<file path="src/rtl/deser_pkg.sv">
// Shared definitions for param_deserializer: FSM state encoding and default word width.
package deser_pkg;

   typedef enum logic [1:0] {
      INIT    = 2'd0,
      RECEIVE = 2'd1,
      PARITY  = 2'd2,
      WAIT    = 2'd3
   } state_t;

   localparam int DEFAULT_DATA_WIDTH = 8;

endpackage

</file>
<file path="src/rtl/deser_shift_reg.sv">
// Serial-to-parallel shift register with bit counter; shift direction chosen by MSB_FIRST.
module deser_shift_reg
   import deser_pkg::*;
#(
   parameter int DATA_WIDTH = DEFAULT_DATA_WIDTH,
   parameter int MSB_FIRST  = 1
)
(
   input  logic                              i_clk,
   input  logic                              i_rst,
   input  logic                              i_shift,
   input  logic                              i_bit,
   input  logic                              i_clear,
   output logic [DATA_WIDTH-1:0]             o_word,
   output logic [$clog2(DATA_WIDTH+1)-1:0]   o_count
);

   localparam int CNT_W = $clog2(DATA_WIDTH + 1);

   logic [DATA_WIDTH-1:0] r_word;
   logic [CNT_W-1:0]      r_count;

   // MSB-first pushes in at bit 0 so the first bit ends at the top after a full word.
   always_ff @(posedge i_clk or posedge i_rst) begin
      if (i_rst) begin
         r_word  <= '0;
         r_count <= '0;
      end else if (i_clear) begin
         r_word  <= '0;
         r_count <= '0;
      end else if (i_shift) begin
         if (MSB_FIRST != 0)
            r_word <= {r_word[DATA_WIDTH-2:0], i_bit};
         else
            r_word <= {i_bit, r_word[DATA_WIDTH-1:1]};
         r_count <= r_count + CNT_W'(1);
      end
   end

   assign o_word  = r_word;
   assign o_count = r_count;

endmodule

</file>
<file path="src/rtl/param_deserializer.sv">
// Serial bit deserializer with ack handshake and abort; optional even-parity bit
// compiled in with DESER_PARITY_EN.
module param_deserializer
   import deser_pkg::*;
#(
   parameter int DATA_WIDTH = DEFAULT_DATA_WIDTH,
   parameter int MSB_FIRST  = 1
)
(
   input  logic                  clock_100KHZ,
   input  logic                  reset,
   input  logic                  data_in,
   input  logic                  write_in,
   input  logic                  ack_in,
   input  logic                  clear_in,
   output logic                  status_out,
   output logic [DATA_WIDTH-1:0] data_out,
   output logic                  data_ready,
   output logic                  parity_err
);

   localparam int CNT_W = $clog2(DATA_WIDTH + 1);

   state_t                r_state;
   state_t                w_next_state;
   logic                  w_shift;
   logic                  w_clear;
   logic                  w_last_bit;
   logic [DATA_WIDTH-1:0] w_word;
   logic [CNT_W-1:0]      w_count;

   deser_shift_reg #(
      .DATA_WIDTH (DATA_WIDTH),
      .MSB_FIRST  (MSB_FIRST)
   ) u_shift (
      .i_clk   (clock_100KHZ),
      .i_rst   (reset),
      .i_shift (w_shift),
      .i_bit   (data_in),
      .i_clear (w_clear),
      .o_word  (w_word),
      .o_count (w_count)
   );

   assign w_last_bit = (w_count == CNT_W'(DATA_WIDTH - 1));

   always_ff @(posedge clock_100KHZ or posedge reset) begin
      if (reset)
         r_state <= INIT;
      else
         r_state <= w_next_state;
   end

   // Priority within every active state: clear_in, then ack_in, then write_in.
   always_comb begin
      w_next_state = r_state;
      w_shift      = 1'b0;
      w_clear      = 1'b0;
      case (r_state)
         INIT: begin
            w_next_state = RECEIVE;
         end
         RECEIVE: begin
            if (clear_in) begin
               w_clear = 1'b1;
            end else if (write_in) begin
               w_shift = 1'b1;
               if (w_last_bit) begin
`ifdef DESER_PARITY_EN
                  w_next_state = PARITY;
`else
                  w_next_state = WAIT;
`endif
               end
            end
         end
`ifdef DESER_PARITY_EN
         PARITY: begin
            if (clear_in) begin
               w_clear      = 1'b1;
               w_next_state = RECEIVE;
            end else if (write_in) begin
               w_next_state = WAIT;
            end
         end
`endif
         WAIT: begin
            if (clear_in || ack_in) begin
               w_clear      = 1'b1;
               w_next_state = RECEIVE;
            end
         end
         default: begin
            w_next_state = INIT;
         end
      endcase
   end

`ifdef DESER_PARITY_EN
   logic r_parity_err;

   always_ff @(posedge clock_100KHZ or posedge reset) begin
      if (reset)
         r_parity_err <= 1'b0;
      else if (w_clear)
         r_parity_err <= 1'b0;
      else if (r_state == PARITY && write_in)
         r_parity_err <= (^w_word) ^ data_in;
   end

   assign parity_err = r_parity_err;
`else
   assign parity_err = 1'b0;
`endif

   assign status_out = (r_state != RECEIVE);
   assign data_ready = (r_state == WAIT);
   assign data_out   = w_word;

endmodule

</file>
<file path="config.mk">
export PLATFORM = asap7
export DESIGN_NAME = param_deserializer
export DESIGN_NICKNAME = d
export VERILOG_FILES = /design/src/rtl/deser_pkg.sv /design/src/rtl/deser_shift_reg.sv /design/src/rtl/param_deserializer.sv
export SDC_FILE = /design/constraint.sdc
export NUM_CORES = 1
export LEC_CHECK = 0
export BUFFER_PORTS_ARGS = -buffer_cell BUFx2_ASAP7_75t_R
export CELL_PAD_IN_SITES_DETAIL_PLACEMENT = 2
export CELL_PAD_IN_SITES_GLOBAL_PLACEMENT = 2
export CORE_MARGIN = 2
export CORE_UTILIZATION = 35
export CORNER = BC
export CTS_CLUSTER_SIZE = 16
export DETAILED_ROUTE_END_ITERATION = 10
export PLACE_DENSITY = 0.78
export REMOVE_ABC_BUFFERS = 1
export SKIP_CTS_REPAIR_TIMING = 1
export SLEW_MARGIN = 20
export SYNTH_ARGS = -nofsm -noshare
export SYNTH_HDL_FRONTEND = slang
export SYNTH_SLANG_ARGS = --single-unit
</file>
<file path="constraint.sdc">
# times in ps, capacitances in fF
create_clock -name clock_100KHZ -period 190 [get_ports clock_100KHZ]
set_input_delay 0 -clock clock_100KHZ [delete_from_list [all_inputs] [get_ports clock_100KHZ]]
set_output_delay 0 -clock clock_100KHZ [all_outputs]
set_load 5 [all_outputs]
</file>
==> results of run 1 <==
[power by group]
group	total, uW	switching (uW)	internal [uW]	leakage [uW]
logic	42.8	24.9	17.9	0.00453
clock network	55.2	33.7	21.5	0.000130
registers	80.9	4.16	76.7	0.00148
[per-layer routing]
layer	wire length, um	track usage	share of wire	up-vias
M7	0	0	0	-
M6	0	0	0	0
M5	6	0.0112	0.028	0
M4	19	0.0165	0.088	9
M3	102	0.0520	0.47	30
M2	88	0.0669	0.41	384
M1	-	-	-	274
[Yosys cell counts]
cell / instances
AND3x2: 2
OR5x2: 1
NAND2x1: 10
OR4x1: 2
INVx1: 11
NOR2x1: 1
OR2x2: 3
TIEHIx1: 1
OAI21x1: 3
TIELOx1: 1
AOI21x1: 1
AND2x2: 2
BUFx6f: 1
OR3x1: 1
BUFx2: 2
BUFx12f: 1
XOR2x2: 1
XNOR2x1: 1
INVx4: 1
DFFASRHQNx1: 14
OA211x2: 8
[stage by stage]
stage               cells  power (uW)  worst slack (ps)  utilization
floorplan              77         112             0.421            -
global placement      133         123              24.6        0.465
detailed placement    133         124              21.0        0.465
CTS                   136         178              18.4        0.473
global route          143         186              12.4        0.492
finish                143         179              19.0        0.492
[registers in the layout (all words and copies together) (netlist names)]
register / flops
u_shift.o_count: 4
r_state: 2
u_shift.o_word: 8
[logic make-up after synthesis]
| group | after synthesis |
|---|---|
| compound gates | 12 |
| xor+xnor | 2 |
| buf+inv | 16 |
| flops | 14 |
| other cells | 2 |
| simple gates | 22 |
[final cells by class]
cell class / instances / area, um2 / share of cell area
clock buffers: 3 / 0.219 / 0.0162
repair buffers: 25 / 1.87 / 0.138
well taps: 38 / 1.11 / 0.0822
tie cells: 15 / 0.656 / 0.0486
multi-input cells: 36 / 3.76 / 0.279
flip-flops and latches: 14 / 5.31 / 0.394
inverters: 12 / 0.569 / 0.0422
[worst max-delay path by stage]
stage,slack (ps),startpoint,to
floorplan,0.4,r_state[1]$_DFFE_PP0P_,u_shift.o_count[0]$_DFFE_PP0P_
global placement,25,r_state[1]$_DFFE_PP0P_,u_shift.o_word[4]$_DFFE_PP0P_
detailed placement,21,r_state[1]$_DFFE_PP0P_,u_shift.o_word[5]$_DFFE_PP0P_
CTS,18,r_state[1]$_DFFE_PP0P_,u_shift.o_word[5]$_DFFE_PP0P_
global route,12,r_state[1]$_DFFE_PP0P_,u_shift.o_word[4]$_DFFE_PP0P_
finish,19,r_state[1]$_DFFE_PP0P_,u_shift.o_word[5]$_DFFE_PP0P_
[critical path, cell delays in order (launching register included)]
cell and delay, ps:
DFFASRHQNx1 56, INVx4 11, OR4x1 36, BUFx3 25
NAND2x1 9, OA211x2 20
==> summary.txt, run 1 <==
outcome: finished with violations
failing checks: negative hold slack
max-slew violations: 0
syn avg cell area: 0.151 um2
CTS HTree Levels: 1
largest net degree at the start of global routing: 15
clock buffer depth: 2
vias in the first global route: 695
CTS tree: done
num rows: 19
Worst Path Arrival: 189 ps
Area Overhead vs Synth: 31.2%
CP endpoint kind: register
Detail Route Antenna Nets: 0
RR Endpoint: u_shift.o_word[5]$_DFFE_PP0P_
worst hold slack: -2.63 ps
Max VDD drop: 0.00468 V
worst path required time: 208 ps
setup_tns: 0 ps
Yosys warning count: 1
CTS Buf Count: 3
Post-Syn Area: 10.3 um2
worst r2r src: r_state[1]$_DFFE_PP0P_
register bit total from synthesis: 14
XOR/XNOR Fraction of Synth Area: 0.0326
Setup Crit Path Kind: reg2reg
Simple-Gate Fraction of Synth Area: 0.197
vias: 697
# IOs: 17
most frequent cells in the layout: BUFx2, DFFASRHQNx1, TIEHIx1, INVx1, NAND2x1
DR iter-0 viols: 33
endpoints failing hold: 14
reg-to-reg slack, setup: 19 ps
RD Place Congestion: 0.487
Clk Latency, worst-skew pair: 30 ps
Slew @ Worst Pin: 84.2 ps
pwr dens: 13300 nW/um2
Cell Area, Placed: 12.8 um2
post-synthesis sequential area ratio: 0.516
most common cell after layout, fill and taps aside: BUFx2
Adder-Cell Fraction of Synth Area: 0
Die Ht: 9.42 um
slew margin rel.: 0.737
first-pass GRT wire length: 332 um
die area: 88.7 um2
Antenna Cells: 0
worst hold path type: in2async
fin nets: 113
filler cell count: 198
post-synthesis compound-gate area fraction: 0.136
post-DR vias/cell: 4.87
Clock Skews: 2.02 ps
clock sinks: 14
fraction of layout cells with a size suffix above 1: 0.438
Starting Density: 0.375
post-DR wirelength/cell: 1.51 um
drt pass-1 iters: 2
highest clock rate: 5850 MHz
Finished Cell Area: 13.5 um2
drt drc: 0
largest family of logic cells by synthesized area: simple AND/OR/NAND/NOR gates
Pleak: 0.00614 uW
CTS Root Cell: BUFx2
post-DP HPWL: 167 um
# setup viols final: 0
Register-to-Register Path Depth: 5
Port Buffers: 15
CP Max Fanout: 10
RSZ-0062 raised after global routing: false
Clk pin slew, worst setup/hold paths: 18 ps
top post-synthesis cells by area: DFFASRHQNx1, OA211x2, NAND2x1
Yosys top cell area share: 0.516
Final min period: 171 ps
startpoint types: register
Core Region: 27.4 um2
part of the cycle the worst path needs: 0.900
die width: 9.42 um
cell taking the most area after synthesis: DFFASRHQNx1
grt ovf: 0
Distinct cells, synth: 21
Total GRT Usage: 0.0299
Synth Instances: 68
max-cap violation count: 0
final WL: 216 um
Power figures use the tool's default switching activity.
==> run 2, diff against run 1 <==
--- a/config.mk
+++ b/config.mk
@@ -9,14 +9,16 @@
 export CELL_PAD_IN_SITES_DETAIL_PLACEMENT = 2
 export CELL_PAD_IN_SITES_GLOBAL_PLACEMENT = 2
 export CORE_MARGIN = 2
-export CORE_UTILIZATION = 35
+export CORE_UTILIZATION = 31
 export CORNER = BC
 export CTS_CLUSTER_SIZE = 16
 export DETAILED_ROUTE_END_ITERATION = 10
-export PLACE_DENSITY = 0.78
+export PLACE_DENSITY = 0.74
 export REMOVE_ABC_BUFFERS = 1
 export SKIP_CTS_REPAIR_TIMING = 1
 export SLEW_MARGIN = 20
 export SYNTH_ARGS = -nofsm -noshare
 export SYNTH_HDL_FRONTEND = slang
+export SYNTH_HIERARCHICAL = 1
+export SYNTH_MINIMUM_KEEP_SIZE = 0
 export SYNTH_SLANG_ARGS = --single-unit
==> constraint.sdc (replaced) <==
# times in ps, capacitances in fF
create_clock -name clock_100KHZ -period 150 [get_ports clock_100KHZ]
set_input_delay 0 -clock clock_100KHZ [delete_from_list [all_inputs] [get_ports clock_100KHZ]]
set_output_delay 0 -clock clock_100KHZ [all_outputs]
set_load 5 [all_outputs]
==> run 2 against run 1 <==
Against the previous run: the flow finishes with violations (negative setup slack); synthesized area up 3.8%; synthesized cell count increased by 13%; global-route usage rose by 0.050 points; core utilization shrank 3.4 points; routed wire length grew 14%; sequential share of layout area decreased by 4.0 points; final area increased by 11%; combinational power increased by 46%; clock power is 26% higher; clock skew about the same; clock-buffer cell count stayed put; maximum frequency rose by 7.8%.
==> summary.txt, run 2 <==
Post-Syn Area: 10.7 um2 (+3.8%)
Worst Path Arrival: 178 ps (-11 ps)
die width: 9.87 um (+4.8%)
Internal Power: 152 uW (+31%)
M2 WL: 93 um (+5.7%)
post-route insts no fill: 163 (+14%)
CTS HTree Levels: 1 (unchanged)
die area: 97.4 um2 (+9.7%)
drt drc: 0 (unchanged)
CTS Buf Count: 3 (unchanged)
Largest register FFs: 8 (unchanged)
largest net degree at the start of global routing: 16 (+1)
highest clock rate: 6300 MHz (+7.8%)
register bit total from synthesis: 14 (unchanged)
most frequent cells in the layout: BUFx2, INVx1, DFFASRHQNx1, TIEHIx1, NAND2x1
sw frac: 0.356 (+0.00534)
top post-synthesis cells by area: DFFASRHQNx1, OA211x2, NAND2x1
sw power: 84.0 uW (+34%)
Final Power: 236 uW (+32%)
launch point of the worst path: r_state[0]$_DFFE_PP0P_
Die Ht: 9.87 um (+4.8%)
Gate power share: 0.265 (+0.026)
Clk pwr share: 0.296 (-0.012)
max-cap violation count: 0 (unchanged)
cell taking the most area after synthesis: DFFASRHQNx1
worst r2r src: r_state[0]$_DFFE_PP0P_
RD Place Congestion: 0.474 (-2.7%)
# IOs: 17 (unchanged)
Cell Area, Placed: 13.9 um2 (+9.0%)
post-DR vias/cell: 4.91 (+0.69%)
final WL: 246 um (+14%)
pwr dens: 15700 nW/um2 (+18%)
part of the cycle the worst path needs: 1.06 (+0.158)
reg-to-reg slack, setup: -9 ps (-28 ps)
CTS Root Cell: BUFx2
slew margin rel.: 0.760 (+0.0230)
post-synthesis sequential area ratio: 0.497 (-0.0190)
setup_tns: -74.5 ps (-74.5 ps)
RSZ-0062 raised after global routing: true
max layer used: M5
CP endpoint kind: register
Final min period: 159 ps (-12.4 ps)
post-DR wirelength/cell: 1.51 um (about the same)
worst hold path type: in2async
fin util: 0.458 (-0.0338)
Antenna Cells: 0 (unchanged)
Synth Instances: 77 (+13%)
Port Buffers: 15 (unchanged)
most common cell in the netlist: INVx1
drt pass-1 iters: 2 (unchanged)
CTS tree: done
Register-to-Register Path Depth: 5 (unchanged)
post-synthesis compound-gate area fraction: 0.148 (+0.0114)
Synth async-reset ratio: 1.00 (unchanged)
Area Overhead vs Synth: 40.6%
post-DP HPWL: 185 um (+11%)
Most used DFF post-synth: DFFASRHQNx1
worst path required time: 169 ps (-39 ps)
Post-Place Cells: 151 (+14%)
Max VDD drop: 0.00601 V (+29%)
first-pass GRT wire length: 377 um (+14%)
failing checks: negative setup slack
CP Capture Point: u_shift/o_count[3]$_DFFE_PP0P_
fin nets: 129 (+14%)
Detail Route Antenna Nets: 0 (unchanged)
startpoint types: register
Starting Density: 0.326 (-0.0490)
largest family of logic cells by synthesized area: simple AND/OR/NAND/NOR gates
Clock Skews: 2.05 ps (+0.0294 ps)
DR WL M4: 16 um (-16%)
num rows: 21 (+2)
outcome: finished with violations
M3 wire length: 122 um (+20%)
max-slew violations: 0 (unchanged)
fraction of layout cells with a size suffix above 1: 0.479 (+0.0412)
most common cell after layout, fill and taps aside: BUFx2
endpoints failing hold: 0 (-14)
# setup viols final: 13 (+13)
Total GRT Usage: 0.0304 (+0.000505)
clock sinks: 14 (unchanged)
Slew @ Worst Pin: 76.8 ps (-7.35 ps)
clock buffer depth: 2 (unchanged)
worst setup margin: -8.61 ps (-27.6 ps)
Finished Cell Area: 15.0 um2 (+11%)
XOR/XNOR Fraction of Synth Area: 0.0150 (-0.0176)
register share of total power: 0.438 (-0.014)
grt ovf: 0 (unchanged)
Synth top cells by count: INVx1, DFFASRHQNx1, NAND2x1, OA211x2
syn avg cell area: 0.139 um2 (-8.3%)
Simple-Gate Fraction of Synth Area: 0.197 (-0.000442)
vias: 800 (+15%)
Setup Crit Path Kind: reg2reg
Yosys warning count: 33 (+32)
Distinct cells, synth: 25 (+19%)
Clk Latency, worst-skew pair: 31 ps (about the same)
Core Region: 32.8 um2 (+19%)
Clk pin slew, worst setup/hold paths: 18 ps (about the same)
DR iter-0 viols: 9 (-73%)
vias in the first global route: 794 (+14%)
Pleak: 0.00762 uW (+24%)
Yosys top cell area share: 0.497 (-0.0190)
CP Max Fanout: 5 (-5)
Adder-Cell Fraction of Synth Area: 0 (unchanged)
RR Endpoint: u_shift/o_count[3]$_DFFE_PP0P_
run 2: cell types whose count changed after synthesis, moves of 2 or more:
cell and change:
AO21x1 +2, AND4x2 +2, INVx1 +6, INVx2 +2, AND3x2 -2, OAI21x1 -2, OR4x1 -2
run 2: area by class of cell:
cell class	instances	area, um2
sequential	14	5.31
multi-input combinational	36	3.89
fill	231	17.8
clock buffer	3	0.219
timing repair buffer	32	2.65
tap	42	1.22
inverter	21	1.05
tie	15	0.656
run 2: power by group through the flow:
stage | Clock (uW) | Sequential (uW) | Combinational [uW]
3_5_place_dp | 0 | 106 | 55.9
2_1_floorplan | 0 | 105 | 39.8
5_1_grt | 74.8 | 104 | 66.2
6_report | 69.8 | 103 | 62.5
4_1_cts | 71.8 | 103 | 56.2
3_3_place_gp | 0 | 106 | 55.6
run 2: per-stage QoR:
step                hold slack, ps  worst slack (ps)
floorplan                    -13.1             -30.4
global placement              4.71             -3.58
detailed placement            5.02             -4.81
CTS                          -34.0             -7.48
global route                  1.49             -11.3
finish                        1.09             -8.61
run 2: worst min path at each step:
stage / start / endpoint / slack [ps] / cells after the start
floorplan: reset / r_state[0]$_DFFE_PP0P_ / -13 / 1
global placement: reset / r_state[1]$_DFFE_PP0P_ / 5 / 2
detailed placement: reset / r_state[1]$_DFFE_PP0P_ / 5 / 2
CTS: reset / r_state[1]$_DFFE_PP0P_ / -34 / 2
global route: ack_in / r_state[1]$_DFFE_PP0P_ / 1 / 4
finish: reset / r_state[1]$_DFFE_PP0P_ / 1 / 5
run 2: metal layers:
metal  track usage  vias up
M7               0        -
M6               0        0
M5          0.0146        0
M4          0.0139       16
M3          0.0590       24
M2          0.0613      447
M1               -      313
run 2: cells by family (layout without fill, tap and decap cells):
logic type / after synthesis / in the layout
XOR/XNOR: 1 / 1
flip-flops: 14 / 14
other: 3 / 15
AND/OR/NAND/NOR: 22 / 22
AO/OA/AOI/OAI: 13 / 13
buffers and inverters: 24 / 56
run 2: critical path, stage by stage, from the launching register on:
cell	delay, ps
DFFASRHQNx1	50
INVx3	8
AND4x2	37
INVx5	8
OR5x1	36
OAI21x1	7
==> run 3, diff against run 2 <==
--- a/config.mk
+++ b/config.mk
@@ -9,11 +9,11 @@
 export CELL_PAD_IN_SITES_DETAIL_PLACEMENT = 2
 export CELL_PAD_IN_SITES_GLOBAL_PLACEMENT = 2
 export CORE_MARGIN = 2
-export CORE_UTILIZATION = 31
+export CORE_UTILIZATION = 35
 export CORNER = BC
 export CTS_CLUSTER_SIZE = 16
 export DETAILED_ROUTE_END_ITERATION = 10
-export PLACE_DENSITY = 0.74
+export PLACE_DENSITY = 0.79
 export REMOVE_ABC_BUFFERS = 1
 export SKIP_CTS_REPAIR_TIMING = 1
 export SLEW_MARGIN = 20
==> constraint.sdc (replaced) <==
# times in ps, capacitances in fF
create_clock -name clock_100KHZ -period 170 [get_ports clock_100KHZ]
set_input_delay 0 -clock clock_100KHZ [delete_from_list [all_inputs] [get_ports clock_100KHZ]]
set_output_delay 0 -clock clock_100KHZ [all_outputs]
set_load 5 [all_outputs]
==> run 3 against run 2 <==
Against the previous run: the run now ends clean; first-iteration DRC count increased by 100%; critical endpoint unchanged; global-route usage rose by 0.42 points; setup slack gained 12 ps; non-clock buffer count decreased by 5.
==> summary.txt, run 3 (synthesis results as in run 2) <==
outcome: completed
die width: 9.52 um (-3.5%)
Final Power: 236 uW (+0.10%)
Area Overhead vs Synth: 35.5%
drt pass-1 iters: 3 (+1)
endpoints failing hold: 0 (unchanged)
Clk pin slew, worst setup/hold paths: 19 ps (+2 ps)
most used routing layer: M3
Total GRT Usage: 0.0345 (+0.00417)
Internal Power: 157 uW (+3.5%)
part of the cycle the worst path needs: 0.978 (-0.0793)
vias in the first global route: 773 (-2.6%)
register share of total power: 0.385 (-0.053)
Die Ht: 9.52 um (-3.5%)
RSZ-0062 raised after global routing: false
largest net degree at the start of global routing: 14 (-2)
Setup Crit Path Kind: reg2reg
Pleak: 0.00702 uW (-7.9%)
GR Util M4: 0.0159 (+0.00192)
CTS tree: done
CTS Root Cell: BUFx2
Detail Route Antenna Nets: 0 (unchanged)
Clk Latency, worst-skew pair: 32 ps (about the same)
pwr dens: 16300 nW/um2 (+3.8%)
startpoint types: register
# setup viols final: 0 (-13)
CP Capture Point: u_shift/o_count[3]$_DFFE_PP0P_
Post-Place Cells: 142 (-6.0%)
highest clock rate: 6010 MHz (-4.6%)
Worst Path Arrival: 185 ps (+7 ps)
CP Max Fanout: 6 (+1)
grt ovf: 0 (unchanged)
most common cell after layout, fill and taps aside: BUFx2
RR Endpoint: u_shift/o_count[3]$_DFFE_PP0P_
# IOs: 17 (unchanged)
first-pass GRT wire length: 385 um (+2.1%)
clock buffer depth: 2 (unchanged)
reg-to-reg slack, setup: 4 ps (+12 ps)
fin util: 0.517 (+0.0590)
sw power: 78.9 uW (-6.1%)
launch point of the worst path: r_state[0]$_DFFE_PP0P_
max-cap violation count: 0 (unchanged)
fin nets: 124 (-3.9%)
Core Region: 28.0 um2 (-15%)
CTS HTree Levels: 1 (unchanged)
sw frac: 0.334 (-0.0221)
M3 usage: 0.0771 (+0.0181)
final WL: 267 um (+8.5%)
Port Buffers: 15 (unchanged)
vias: 796 (-0.50%)
fraction of layout cells with a size suffix above 1: 0.444 (-0.0349)
post-DR wirelength/cell: 1.72 um (+14%)
post-route insts no fill: 155 (-4.9%)
GR Util M2: 0.0606 (-0.000741)
DR iter-0 viols: 18 (+9)
die area: 90.7 um2 (-6.9%)
post-DP HPWL: 196 um (+6.2%)
Antenna Cells: 0 (unchanged)
Max VDD drop: 0.00600 V (-0.31%)
drt drc: 0 (unchanged)
Slew @ Worst Pin: 74.6 ps (-2.26 ps)
Starting Density: 0.381 (+0.0557)
Largest register FFs: 8 (unchanged)
CTS Buf Count: 3 (unchanged)
Register-to-Register Path Depth: 5 (unchanged)
setup_tns: 0 ps (+74.5 ps)
worst path required time: 189 ps (+20 ps)
Final min period: 166 ps (+7.66 ps)
max-slew violations: 0 (unchanged)
Clk pwr share: 0.394 (+0.098)
worst hold path type: in2async
most frequent cells in the layout: BUFx2, INVx1, DFFASRHQNx1, TIEHIx1, NAND2x1
Clock Skews: 2.03 ps (-0.0239 ps)
post-DR vias/cell: 5.14 (+4.6%)
CP endpoint kind: register
worst r2r src: r_state[0]$_DFFE_PP0P_
clock sinks: 14 (unchanged)
RD Place Congestion: 0.486 (+2.5%)
slew margin rel.: 0.767 (+0.00707)
num rows: 19 (-9.5%)
Gate power share: 0.221 (-0.044)
-- run 3: worst min path at each step --
stage          slack (ps)  cells after the start                      to  start
3_5_place_dp            4                      2  r_state[1]$_DFFE_PP0P_  reset
2_1_floorplan         -13                      1  r_state[0]$_DFFE_PP0P_  reset
6_report              0.8                      5  r_state[1]$_DFFE_PP0P_  reset
3_3_place_gp            4                      2  r_state[1]$_DFFE_PP0P_  reset
5_1_grt               0.4                      5  r_state[1]$_DFFE_PP0P_  reset
4_1_cts               -35                      2  r_state[1]$_DFFE_PP0P_  reset
-- run 3: metrics by stage --
step | area, um2 | worst slack [ps] | hold slack (ps)
5_1_grt | 14.5 | 0.159 | 0.378
4_1_cts | 13.7 | 2.59 | -35.0
2_1_floorplan | 10.8 | -10.4 | -13.1
3_5_place_dp | 13.3 | 5.86 | 4.12
3_3_place_gp | 13.3 | 8.57 | 3.97
6_report | 14.5 | 3.73 | 0.790
-- run 3: critical path, stage by stage, from the launching register on --
cell and delay [ps]:
DFFASRHQNx1 50, INVx3 9, AND4x2 39, INVx5 10, OR5x1 36, OAI21x1 7
-- run 3: power by group through the flow --
stage | Clock, uW | Sequential [uW] | Combinational, uW
6_report | 93.0 | 90.9 | 52.1
5_1_grt | 97.4 | 91.3 | 54.3
4_1_cts | 93.3 | 91.1 | 47.0
3_5_place_dp | 0 | 93.4 | 46.7
3_3_place_gp | 0 | 93.2 | 46.2
2_1_floorplan | 0 | 92.5 | 35.1
-- run 3: cell type report --
cell class / instances / area, um2
Clock buffer: 4 / 0.394
Tie cell: 15 / 0.656
Sequential cell: 14 / 5.31
Fill cell: 207 / 13.5
Multi-Input combinational cell: 36 / 3.83
Inverter: 21 / 1.04
Timing Repair Buffer: 27 / 2.13
Tap cell: 38 / 1.11
-- run 3: metal layers --
layer  up-vias  wire length, um
M7           -                0
M6           0                0
M5           0                8
M4          15               16
M3          30              149
M2         447               92
M1         304                -
